### src/rtl/oam_line_scheduler_if.sv
`default_nettype none
// ============================================================================
// Module   : oam_line_scheduler_if
// Purpose  : Bundles the OAM read port and the committed slot bank of the
//            per-scanline sprite scheduler.
// Ports    : (interface signals)
//            oam_addr   - OAM read address, data returns one cycle later
//            oam_data   - OAM read data
//            slot_data  - committed entries, slot k = [32k+31:32k]
//            slot_valid - per-slot valid for the current line
//            hit_count  - committed hits, saturated at SLOTS
//            overflow   - last committed line had more than SLOTS hits
//            line_ready - one-cycle pulse on commit
//            scan_busy  - scheduler is scanning / draining / committing
//            Modports: master = scheduler side, slave = OAM / engine side.
// Revision : 1.0 - initial release
// ============================================================================
interface oam_line_scheduler_if #(
  parameter int OAM_AW = 3,
  parameter int SLOTS  = 4
);
  logic [OAM_AW-1:0]   oam_addr;
  logic [31:0]         oam_data;
  logic [SLOTS*32-1:0] slot_data;
  logic [SLOTS-1:0]    slot_valid;
  logic [2:0]          hit_count;
  logic                overflow;
  logic                line_ready;
  logic                scan_busy;

  modport master (
    output oam_addr,
    input  oam_data,
    output slot_data,
    output slot_valid,
    output hit_count,
    output overflow,
    output line_ready,
    output scan_busy
  );

  modport slave (
    input  oam_addr,
    output oam_data,
    input  slot_data,
    input  slot_valid,
    input  hit_count,
    input  overflow,
    input  line_ready,
    input  scan_busy
  );
endinterface
`default_nettype wire

### src/rtl/oam_line_scheduler.sv
`default_nettype none
// ============================================================================
// Module   : oam_line_scheduler
// Purpose  : Per-scanline sprite scheduler. On each horizontal blank it scans
//            the whole OAM, picks the first SLOTS enabled objects overlapping
//            the next scanline and commits them atomically to a slot bank that
//            feeds one sprite engine per slot. Lines carrying more than SLOTS
//            sprites are flagged via overflow.
// Ports    : clk    - pixel clock
//            rst_n  - asynchronous active-low reset
//            x_i    - current pixel column
//            y_i    - current line
//            bus    - OAM read port and committed slot bank (master modport)
// Revision : 1.0 - initial release
// ============================================================================
module oam_line_scheduler #(
  parameter int OAM_DEPTH   = 8,
  parameter int OAM_AW      = 3,
  parameter int SLOTS       = 4,
  parameter int TILE_HEIGHT = 32,
  parameter int H_ACTIVE    = 640,
  parameter int H_TOTAL     = 800,
  parameter int V_ACTIVE    = 480,
  parameter int V_TOTAL     = 525
) (
  input  logic                       clk,
  input  logic                       rst_n,
  input  logic [9:0]                 x_i,
  input  logic [9:0]                 y_i,
  oam_line_scheduler_if.master       bus
);

  // --------------------------------------------------------------------------
  // Elaboration-time sanity: the whole scan plus commit must fit in blanking,
  // and the 3-bit hit counter must be able to hold SLOTS.
  // --------------------------------------------------------------------------
  if (OAM_DEPTH + 3 > H_TOTAL - H_ACTIVE) begin : g_bad_blanking
    $error("oam_line_scheduler: horizontal blanking too short for OAM scan");
  end
  if (SLOTS > 7) begin : g_bad_slots
    $error("oam_line_scheduler: SLOTS must fit the 3-bit hit counter");
  end

  localparam logic [OAM_AW-1:0] LAST_ADDR  = OAM_AW'(OAM_DEPTH - 1);
  localparam logic [9:0]        TRIG_X     = 10'(H_ACTIVE);
  localparam logic [9:0]        LAST_LINE  = 10'(V_TOTAL - 1);
  localparam logic [9:0]        VIS_LINES  = 10'(V_ACTIVE);
  localparam logic [10:0]       TILE_H11   = 11'(TILE_HEIGHT);
  localparam logic [2:0]        SLOTS_CNT  = 3'(SLOTS);

  typedef enum logic [1:0] {
    S_IDLE   = 2'd0,
    S_SCAN   = 2'd1,
    S_DRAIN  = 2'd2,
    S_COMMIT = 2'd3
  } state_t;

  state_t                state_q, state_d;
  logic [OAM_AW-1:0]     addr_q, addr_d;
  logic [9:0]            tgt_y_q, tgt_y_d;
  logic [2:0]            cnt_q, cnt_d;        // running hit count for the line
  logic                  ovf_q, ovf_d;        // shadow overflow flag
  logic [31:0]           shadow_q [SLOTS];
  logic [31:0]           shadow_d [SLOTS];

  logic [SLOTS*32-1:0]   slot_data_q, slot_data_d;
  logic [SLOTS-1:0]      slot_valid_q, slot_valid_d;
  logic [2:0]            hit_count_q, hit_count_d;
  logic                  overflow_q, overflow_d;
  logic                  line_ready_q, line_ready_d;

  // --------------------------------------------------------------------------
  // Hit test on the entry returned by the synchronous OAM read. The entry
  // issued in one cycle is evaluated the next, so evaluation runs in SCAN
  // cycles 1..DEPTH-1 (addr != 0) and in DRAIN for the last entry.
  // --------------------------------------------------------------------------
  logic        eval_en;
  logic        entry_en;
  logic [10:0] py11;
  logic [10:0] ty11;
  logic        hit;

  assign eval_en  = ((state_q == S_SCAN) && (addr_q != '0)) || (state_q == S_DRAIN);
  assign entry_en = bus.oam_data[28];
  // 11-bit compare keeps py + TILE_HEIGHT from wrapping near the top of py.
  assign py11     = {1'b0, bus.oam_data[17:8]};
  assign ty11     = {1'b0, tgt_y_q};
  assign hit      = eval_en && entry_en && (tgt_y_q < VIS_LINES) &&
                    (ty11 >= py11) && (ty11 < py11 + TILE_H11);

  // --------------------------------------------------------------------------
  // Next-state and datapath
  // --------------------------------------------------------------------------
  always_comb begin
    state_d      = state_q;
    addr_d       = addr_q;
    tgt_y_d      = tgt_y_q;
    cnt_d        = cnt_q;
    ovf_d        = ovf_q;
    shadow_d     = shadow_q;
    slot_data_d  = slot_data_q;
    slot_valid_d = slot_valid_q;
    hit_count_d  = hit_count_q;
    overflow_d   = overflow_q;
    line_ready_d = 1'b0;

    case (state_q)
      S_IDLE: begin
        if (x_i == TRIG_X) begin
          state_d = S_SCAN;
          addr_d  = '0;
          tgt_y_d = (y_i == LAST_LINE) ? 10'd0 : y_i + 10'd1;
          cnt_d   = '0;
          ovf_d   = 1'b0;
          for (int k = 0; k < SLOTS; k++) begin
            shadow_d[k] = '0;
          end
        end
      end
      S_SCAN: begin
        if (addr_q == LAST_ADDR) begin
          state_d = S_DRAIN;
        end else begin
          addr_d = addr_q + 1'b1;
        end
      end
      S_DRAIN: begin
        state_d = S_COMMIT;
      end
      S_COMMIT: begin
        state_d      = S_IDLE;
        line_ready_d = 1'b1;
        hit_count_d  = cnt_q;
        overflow_d   = ovf_q;
        for (int k = 0; k < SLOTS; k++) begin
          slot_data_d[32*k +: 32] = shadow_q[k];
          slot_valid_d[k]         = (3'(k) < cnt_q);
        end
      end
      default: begin
        state_d = S_IDLE;
      end
    endcase

    // Hits fill slots in OAM order; the slot index is the running count.
    if (hit) begin
      if (cnt_q == SLOTS_CNT) begin
        ovf_d = 1'b1;
      end else begin
        for (int k = 0; k < SLOTS; k++) begin
          if (cnt_q == 3'(k)) begin
            shadow_d[k] = bus.oam_data;
          end
        end
        cnt_d = cnt_q + 3'd1;
      end
    end
  end

  // --------------------------------------------------------------------------
  // State and datapath registers
  // --------------------------------------------------------------------------
  always_ff @(posedge clk or negedge rst_n) begin
    if (!rst_n) begin
      state_q      <= S_IDLE;
      addr_q       <= '0;
      tgt_y_q      <= '0;
      cnt_q        <= '0;
      ovf_q        <= 1'b0;
      for (int k = 0; k < SLOTS; k++) begin
        shadow_q[k] <= '0;
      end
      slot_data_q  <= '0;
      slot_valid_q <= '0;
      hit_count_q  <= '0;
      overflow_q   <= 1'b0;
      line_ready_q <= 1'b0;
    end else begin
      state_q      <= state_d;
      addr_q       <= addr_d;
      tgt_y_q      <= tgt_y_d;
      cnt_q        <= cnt_d;
      ovf_q        <= ovf_d;
      shadow_q     <= shadow_d;
      slot_data_q  <= slot_data_d;
      slot_valid_q <= slot_valid_d;
      hit_count_q  <= hit_count_d;
      overflow_q   <= overflow_d;
      line_ready_q <= line_ready_d;
    end
  end

  assign bus.oam_addr   = addr_q;
  assign bus.slot_data  = slot_data_q;
  assign bus.slot_valid = slot_valid_q;
  assign bus.hit_count  = hit_count_q;
  assign bus.overflow   = overflow_q;
  assign bus.line_ready = line_ready_q;
  assign bus.scan_busy  = (state_q != S_IDLE);

endmodule
`default_nettype wire

### src/flat_wrapper.sv
// flat-port wrapper written by rule: the top's interface ports become plain ports
module oam_line_scheduler_flat 
#(
  parameter int OAM_DEPTH   = 8,
  parameter int OAM_AW      = 3,
  parameter int SLOTS       = 4,
  parameter int TILE_HEIGHT = 32,
  parameter int H_ACTIVE    = 640,
  parameter int H_TOTAL     = 800,
  parameter int V_ACTIVE    = 480,
  parameter int V_TOTAL     = 525
)
  (clk, rst_n, x_i, y_i, bus_oam_addr, bus_oam_data, bus_slot_data, bus_slot_valid, bus_hit_count, bus_overflow, bus_line_ready, bus_scan_busy);
  oam_line_scheduler_if #(.OAM_AW(OAM_AW), .SLOTS(SLOTS)) bus_i ();
  input  logic clk;
  input  logic rst_n;
  input  logic [9:0] x_i;
  input  logic [9:0] y_i;
  output wire logic [$bits(bus_i.oam_addr)-1:0] bus_oam_addr;
  input wire logic [$bits(bus_i.oam_data)-1:0] bus_oam_data;
  output wire logic [$bits(bus_i.slot_data)-1:0] bus_slot_data;
  output wire logic [$bits(bus_i.slot_valid)-1:0] bus_slot_valid;
  output wire logic [$bits(bus_i.hit_count)-1:0] bus_hit_count;
  output wire logic [$bits(bus_i.overflow)-1:0] bus_overflow;
  output wire logic [$bits(bus_i.line_ready)-1:0] bus_line_ready;
  output wire logic [$bits(bus_i.scan_busy)-1:0] bus_scan_busy;
  assign bus_oam_addr = bus_i.oam_addr;
  assign bus_i.oam_data = bus_oam_data;
  assign bus_slot_data = bus_i.slot_data;
  assign bus_slot_valid = bus_i.slot_valid;
  assign bus_hit_count = bus_i.hit_count;
  assign bus_overflow = bus_i.overflow;
  assign bus_line_ready = bus_i.line_ready;
  assign bus_scan_busy = bus_i.scan_busy;
  oam_line_scheduler #(.OAM_DEPTH(OAM_DEPTH), .OAM_AW(OAM_AW), .SLOTS(SLOTS), .TILE_HEIGHT(TILE_HEIGHT), .H_ACTIVE(H_ACTIVE), .H_TOTAL(H_TOTAL), .V_ACTIVE(V_ACTIVE), .V_TOTAL(V_TOTAL)) u_core (.clk(clk), .rst_n(rst_n), .x_i(x_i), .y_i(y_i), .bus(bus_i));
endmodule
### config.mk
export PLATFORM = ihp-sg13g2
export DESIGN_NAME = oam_line_scheduler_flat
export DESIGN_NICKNAME = d
export VERILOG_FILES = /design/src/rtl/oam_line_scheduler_if.sv /design/src/rtl/oam_line_scheduler.sv /design/src/flat_wrapper.sv
export SDC_FILE = /design/constraint.sdc
export NUM_CORES = 1
export LEC_CHECK = 0
export ABC_CLOCK_PERIOD_IN_PS = 2850
export BUFFER_PORTS_ARGS = -buffer_cell sg13g2_buf_2
export CAP_MARGIN = 0
export CELL_PAD_IN_SITES_DETAIL_PLACEMENT = 0
export CELL_PAD_IN_SITES_GLOBAL_PLACEMENT = 2
export CORE_UTILIZATION = 25
export CTS_BUF_LIST = sg13g2_buf_4
export DETAILED_ROUTE_END_ITERATION = 8
export PLACE_DENSITY_LB_ADDON = 0.25
export REMOVE_ABC_BUFFERS = 1
export SLEW_MARGIN = 30
export SYNTH_ARGS = -nofsm -noshare
export SYNTH_HDL_FRONTEND = slang
export SYNTH_SLANG_ARGS = --single-unit
### constraint.sdc
create_clock -name clk -period 2.85 [get_ports clk]
set_input_delay 0.855 -clock clk [delete_from_list [all_inputs] [get_ports clk]]
set_output_delay 0.855 -clock clk [all_outputs]
set_load 0.05 [all_outputs]
* Yosys cells after proc, flatten, opt, wreduce, memory -nomap -nowiden
Index checks and enable logic that the tools add are counted.
** Storage, ports and cells
- Output and inout bits :: 141
- Input port bits :: 54
- Word-level logic and storage cells :: 76
- Bits in registers :: 284
** Operators by class
- Reductions and logical operators :: 14
- Eq/ne operators :: 13
- Add/subtract/negate cells :: 4
- Multiplexer cells :: 24
- Order comparisons :: 7
** Operators by type and width (count)
- two-way mux 128 bit :: 4
- two-way mux 32 bit :: 4
- == test 10 bit, second input constant :: 2
- two-way mux 3 bit :: 6
- adder 10 x 6 -> 11 bit, second input constant :: 1
- less-than comparator 10 x 11 -> 1 bit :: 1
- adder 10 x 1 -> 10 bit, second input constant :: 1
- >= comparator 10 bit :: 1
- less-than comparator 10 x 9 -> 1 bit, second input constant :: 1
- two-way mux 10 bit :: 1
- case mux 2 bit (4 select lines) :: 1
- adder 3 x 1 -> 3 bit, second input constant :: 2
- == test 3 x 2 -> 1 bit, second input constant :: 2
- == test 3 bit, second input constant :: 2
- less-than comparator 1 x 3 -> 1 bit, first input constant :: 2
- less-than comparator 2 x 3 -> 1 bit, first input constant :: 2
- case mux 3 bit (2 select lines) :: 1
- logical AND 1 bit :: 5
- two-way mux 1 bit :: 5
- == test 2 bit, second input constant :: 2
- two-way mux 2 bit :: 2
- inequality test 2 bit, second input constant :: 2
- AND reduction 2 bit :: 2
- nonzero test 2 bit :: 2
- 8 further kinds :: 8

* Longest topological paths before layout
Gate-level depths: netlist of the first run.
- Depth after elaboration :: 8
- Depth in mapped cells :: 10
- Gate-level depth less buffers :: 7

* Least setup slack after synthesis of the first run
No wires, ideal clock.
- Path type :: input to register
- From :: in bus_oam_data[16]
- To :: reg u_core.shadow_q[12] (netlist bit)
- Data arrival time :: 2118 ps
- Buffers on the path :: 3
- Path slack :: 610 ps
- Stages :: 10
- Library setup time :: 122 ps
- Required time :: 2728 ps
- Path through :: buf_4 > a21o_1 > a22oi_1 > nand2_1 > nor4_1 > o21ai_1 > buf_4 > nor4_2 > buf_8 > mux2_1
** RTL lines
- from (decl) :: line flat_wrapper.sv:20 : input wire logic [$bits(bus_i.oam_data)-1:0] bus_oam_data;
- to (signal assigned) :: line oam_line_scheduler.sv:184 : shadow_q <= shadow_d;
- to (decl) :: line oam_line_scheduler.sv:63 : logic [31:0] shadow_q [SLOTS];

==> impl_metrics.toml, run 1 <==
[hold_path]
hp-class = "register to register"
min_from = "u_core.bus.hit_count[1]"
min_delay_worst_endpoint = "u_core.bus.hit_count[1]"
min_path_cells = 2

[cts]
cts_tree = "done"
cts_resized = 0
cts.sinks = 283
cts_inserted_buffers = 62
path_clk_slew_ns = 0.04
hold_buffers = 0
htreeDepth = 3
cts-root-buf = "buf_4"
clkLatencyLatePin_ns = 0.45
cts_max_path_buffers = 3
post-cts-setup-buffers = 0

[global_routing]
grt_pass1_wl_mm = 68.70
grt_antenna_before_repair = 0
grt_pass1_vias = 8723
overflow = 0
grt_usage_pct = 5.482
grt_max_degree = 9

[drt]
num_vias = 7631
metal4_length_um = 93
drt_wl_total_mm = 46.05
detail-route-antenna-nets = 0
dr_wl_metal3_mm = 22.74
initialDrtViolationCount = 268
wl_metal2_mm = 23.22
viasPerCell = 6.018
drc = 0
drt-wirelength-per-cell_um = 36.32
first_pass_iters = 4

[cells_and_area]
nets = 1291
multi_input_area_um2 = 7276
drive_gt1_share_pct = 23.97
fillers = 5753
antenna_cells = 0
syn_to_final_growth_pct = 14.76
seqCellArea_um2 = 13860

[setup_path]
worstPathRequired_ns = 3.16
crit_family = "buffers and inverters"
path_class = "input port to register"
critical_path_buf_inv_count = 4
endpoint_kind = "register"
r2r_slack_ns = 0.84
rr_endpoint = "u_core.shadow_q[71]"
cp_slowest_stage_delay_ns = 0.24
crit_fanout = 8
start_kind = "input port"
r2r_cells = 10
cp.arrival_ns = 2.51
cp_slowest_cell = "o21ai_1"
path_cells = "buf_2, buf_1, nand2b_1, nand3_1, a221oi_1, nor4_1, o21ai_1, nor4_2, buf_1, buf_2, mux2_1"
r2r-start = "u_core.state_q[0]"

[floorplanning]
die_x_um = 331.9
initial_core_util_pct = 25.23
row_count = 78
n_tap_cell = 0
ioPinCount = 195
die_height_um = 331.9
floorplan.core_area_um2 = 87320
fp.dieArea_um2 = 110100

[run_status]
outcome = "completed"

[placed_design]
placement.io_buffers = 194
routabilityCongestion = 0.5264
dp_hpwl_mm = 35.26
pre_cts_ws_ns = 0.1798

[timing]
max_freq_ghz = 0.4547
fin_crit_sh_pct = 77.18
setup_viol = 0
tightest_slew_ns = 0.3723
setup_tns_ns = 0
maxSlewHeadroom_pct = 85.15
fin_crit_ns = 2.199
finalHoldViolations = 0
fin_ws_ns = 0.6505
skew_ns = 0.03031
drv_slew = 0
fanout_violations = 0
grt_setup_unrepaired = "no"

[run]
maxCapViolCount = 0

[synth]
postSynthCellCount = 908
synthDistinctLibCells = 31
synth_seq_cells = 283
synth_area_leaders = "dfrbpq_1 63%, mux2_1 20%, and2_1 5.0%"
syn-cell-area_um2 = 22030
seq_area_frac_synth_pct = 62.92
synth_top_area_share_pct = 62.92
synth_top_area_cell = "dfrbpq_1"
avgSynthCellArea_um2 = 24.27
synth_warnings = 1

[pwr]
ir_drop_mv = 5.193
power_leakage_nw = 4009
power.density_nw_per_um2 = 380.1
[tightest hold or removal path, delay by kind of cell (launching register included)]
family	cells	cell delay (ns)
AND/OR/NAND/NOR	1	0.03
AO/OA/AOI/OAI	1	0.04
flip-flops	1	0.18
[stage by stage]
step	instance area (um2)	total power [mW]	cells	hold WS, ns	utilization, %
6_report	25290	9.611	1268	0.2922	28.96
5_1_grt	25290	9.982	1268	0.3093	28.96
4_1_cts	25290	9.688	1268	0.2928	28.96
3_5_place_dp	24140	7.806	1173	0.2818	27.64
3_3_place_gp	24140	7.808	1173	0.2722	27.64
2_1_floorplan	21250	7.292	841	0.2604	-
[cells by family after synthesis]
kind of cell | Yosys count | synth area share [%]
multiplexers | 247 | 20.34
AND/OR/NAND/NOR | 225 | 9.453
flip-flops | 283 | 62.92
buffers and inverters | 87 | 4.060
XOR/XNOR | 11 | 0.7246
AO/OA/AOI/OAI | 55 | 2.503
[placed cells by master (no fill, tap or decap), types with 30 or more instances in the layout]
| cell type | netlist | routed |
|---|---|---|
| nand2_1 | 30 | 30 |
| buf_2 | 2 | 213 |
| inv_1 | 20 | 40 |
| mux2_1 | 247 | 247 |
| buf_1 | 43 | 111 |
| buf_4 | 7 | 69 |
| dfrbpq_1 | 283 | 283 |
| o21ai_1 | 30 | 30 |
| and2_1 | 121 | 121 |
[registers in the layout (all words and copies together) (netlist names)]
name / cells
u_core.bus.slot_valid: 3
u_core.bus.oam_addr: 3
u_core.bus.hit_count: 3
u_core.tgt_y_q: 10
u_core.ovf_q: 1
u_core.bus.overflow: 1
u_core.bus.slot_data: 128
u_core.cnt_q: 3
u_core.state_q: 2
u_core.shadow_q: 128
u_core.bus.line_ready: 1
[worst max path at each step]
stage                                 start                       end  slack, ns  cells past startpoint
after floorplan           u_core.state_q[0]  u_core.bus.slot_valid[0]      -1.03                      3
after global placement     bus_oam_data[14]       u_core.shadow_q[71]       0.21                     11
after detailed placement   bus_oam_data[14]       u_core.shadow_q[71]       0.18                     11
after CTS                  bus_oam_data[14]       u_core.shadow_q[74]       0.65                     11
after global routing       bus_oam_data[14]       u_core.shadow_q[72]       0.51                     11
final                      bus_oam_data[14]       u_core.shadow_q[71]       0.65                     11
[report_power, final]
group | switching (mW) | internal, mW
Clock | 1.03 | 0.884
Combinational | 0.913 | 0.519
Sequential | 0.221 | 6.04
[final cells by class]
| type | count | share of cell area [%] |
|---|---|---|
| clock buffers | 65 | 3.731 |
| multi-input cells | 538 | 28.77 |
| inverters | 20 | 0.4305 |
| repair buffers | 332 | 11.43 |
| flip-flops and latches | 283 | 54.83 |
| clock inverters | 30 | 0.8037 |
[per-layer routing]
metal,global-route usage [%],part of all wire (%),up-vias
Metal5,0,0,-
Metal4,0,0.20,0
Metal3,9.727,49,10
Metal2,12.40,50,3575
Metal1,-,-,4046
[cell usage after synthesis]
| cell type | instances |
|---|---|
| nor2_1 | 10 |
| a22oi_1 | 3 |
| buf_4 | 7 |
| nand3b_1 | 1 |
| nand2_1 | 30 |
| nand2b_1 | 11 |
| inv_1 | 20 |
| a21o_1 | 7 |
| and4_1 | 2 |
| nor4_2 | 4 |
| xnor2_1 | 8 |
| xor2_1 | 3 |
| nand3_1 | 7 |
| mux2_1 | 247 |
| and2_1 | 121 |
| nor4_1 | 5 |
| or2_1 | 4 |
| a21oi_1 | 11 |
| a221oi_1 | 4 |
| dfrbpq_1 | 283 |
| and3_1 | 1 |
| buf_2 | 2 |
| nand2b_2 | 2 |
| nor3_1 | 8 |
| nor2b_2 | 1 |
| buf_8 | 15 |
| o21ai_1 | 30 |
| nor2b_1 | 7 |
| nand4_1 | 10 |
| and3_2 | 1 |
| buf_1 | 43 |
(Power assumes the default switching activity.)
==> run 2: changes to the inputs <==
ABC_AREA = 1   (was unset)
ABC_CLOCK_PERIOD_IN_PS = 2200   (was 2850)
clock period = 2.2 ns   (was 2.85 ns; I/O delays follow)
==> impl_metrics.toml, run 2 <==
[synth]
postSynthCellCount = 1283
seq_area_frac_synth_pct = 60.91
synthFlopType = "dfrbpq_1"
synth_top_area_share_pct = 60.91
synth_area_leaders = "dfrbpq_1 61%, nand2_1 11%, o21ai_1 6.0%"
post-synth-top-count-cell = "nand2_1"
synthTopCellsByCount = "356 x nand2_1, 283 x dfrbpq_1, 151 x o21ai_1"
synth_top_area_cell = "dfrbpq_1"
synthDistinctLibCells = 26
syn-cell-area_um2 = 22760
synth_warnings = 1
synth_seq_cells = 283
avgSynthCellArea_um2 = 17.74

[timing]
setup_tns_ns = 0
maxSlewHeadroom_pct = 83.46
fin_crit_ns = 2.018
drv_slew = 0
skew_ns = 0.02280
finalHoldViolations = 0
grt_setup_unrepaired = "no"
fanout_violations = 0
tightest_slew_ns = 0.4147
setup_viol = 0
fin_crit_sh_pct = 91.72
max_freq_ghz = 0.4956

[cells_and_area]
final_cell_mix = "356 x nand2_1, 283 x dfrbpq_1, 232 x buf_2"
antenna_cells = 0
mostFrequentLayoutCell = "nand2_1"
post-route-util_pct = 29.33
syn_to_final_growth_pct = 15.98
nets = 1704
drive_gt1_share_pct = 20.73

[cts]
cts-root-buf = "buf_4"
hold_buffers = 0
cts_max_path_buffers = 3
cts.sinks = 283
post-cts-setup-buffers = 0
path_clk_slew_ns = 0.05
cts_tree = "done"
htreeDepth = 3
clkLatencyLatePin_ns = 0.46
cts_resized = 0
cts_inserted_buffers = 63

[floorplanning]
die_x_um = 336.7
n_tap_cell = 0
initial_core_util_pct = 25.28
die_height_um = 336.7
fp.dieArea_um2 = 113400
row_count = 79
ioPinCount = 195
floorplan.core_area_um2 = 90020

[global_routing]
grt_pass1_wl_mm = 79.68
grt_pass1_vias = 10607
grt_max_degree = 9
grt_antenna_before_repair = 0
grt_usage_pct = 6.225
overflow = 0

[drt]
viasPerCell = 5.634
drt-wirelength-per-cell_um = 31.79
drc = 0
num_vias = 9510
drt_wl_total_mm = 53.67
first_pass_iters = 4
detail-route-antenna-nets = 0
initialDrtViolationCount = 335

[placed_design]
dp_hpwl_mm = 41.35
placement.io_buffers = 194
routabilityCongestion = 0.5061

[pwr]
power.density_nw_per_um2 = 509.9
power_leakage_nw = 4078
ir_drop_mv = 5.699

[hold_path]
hp-class = "register to register"
min_path_cells = 2

[setup_path]
worstPathRequired_ns = 2.52
crit_fanout = 8
cp.arrival_ns = 2.34
endpoint_kind = "register"
path_class = "input port to register"
start_kind = "input port"
r2r_cells = 18

[run_status]
outcome = "completed"

[run]
maxCapViolCount = 0
run 2: cell types whose count changed in the layout (fill, tap and decap cells not counted), moves of 79 or more:
cell | before | now
nand2_1 | 30 | 356
mux2_1 | 247 | 61
o21ai_1 | 30 | 151
and2_1 | 121 | 2
inv_1 | 40 | 142
nor2_1 | 10 | 89
run 2: metrics by stage:
stage | std cells | power (mW) | hold WS (ns) | worst slack [ns] | cell area, um2
after global routing | 1688 | 14.09 | 0.3092 | 0.07700 | 26400
after detailed placement | 1585 | 11.08 | 0.2739 | -0.2901 | 25190
after floorplan | 1192 | 10.45 | 0.2537 | -2.054 | 21610
final | 1688 | 13.46 | 0.2900 | 0.1821 | 26400
after CTS | 1688 | 13.62 | 0.2932 | 0.2103 | 26400
after global placement | 1583 | 11.07 | 0.2772 | 0.009108 | 25180
run 2: logic make-up after synthesis:
kind of cell	share of synthesized area [%]
multiplexers	4.863
AND/OR/NAND/NOR	19.09
AO/OA/AOI/OAI	6.807
buffers and inverters	7.948
flip-flops	60.91
XOR/XNOR	0.3827
run 2: final cells by class:
type                            count  area [um2]
Inverter                          121       658.6
Multi-Input combinational cell    788        7087
Fill cell                        6126       63620
Clock buffer                       65       943.5
Sequential cell                   283       13860
Clock inverter                     38       259.5
Timing Repair Buffer              393        3585
run 2: final timing paths:
path                                      startpoint                         to  slack, ns
max in group asynchronous                      rst_n       u_core.shadow_q[123]       1.14
hold / removal             u_core.bus.slot_data[120]  u_core.bus.slot_data[120]       0.29
min in group asynchronous                      rst_n        u_core.shadow_q[75]       0.47
hold reg to reg            u_core.bus.slot_data[120]  u_core.bus.slot_data[120]       0.29
setup reg to reg                   u_core.tgt_y_q[1]        u_core.shadow_q[70]       0.34
setup / recovery                    bus_oam_data[13]        u_core.shadow_q[70]       0.18
run 2: critical path: stages:
cell	delay (ns)
buf_2	0.11
nand3_1	0.21
xnor2_1	0.16
a22oi_1	0.09
nand2_1	0.07
nand2_1	0.05
nand2_2	0.06
nor2_2	0.12
buf_8	0.10
buf_1	0.28
buf_1	0.22
nand4_1	0.14
nand2_1	0.06
run 2: metal layers:
layer | share of wire, % | wire [um] | GRT usage, %
Metal5 | 0 | 0 | 0
Metal4 | 0.28 | 149 | 0
Metal3 | 49 | 26420 | 11.16
Metal2 | 50 | 27100 | 13.91
run 2: power breakdown:
group	internal (mW)	total [mW]	switching (mW)
Sequential	7.77	8.04	0.267
Combinational	0.875	2.87	2.00
Clock	1.16	2.55	1.38
Total	9.81	13.5	3.65
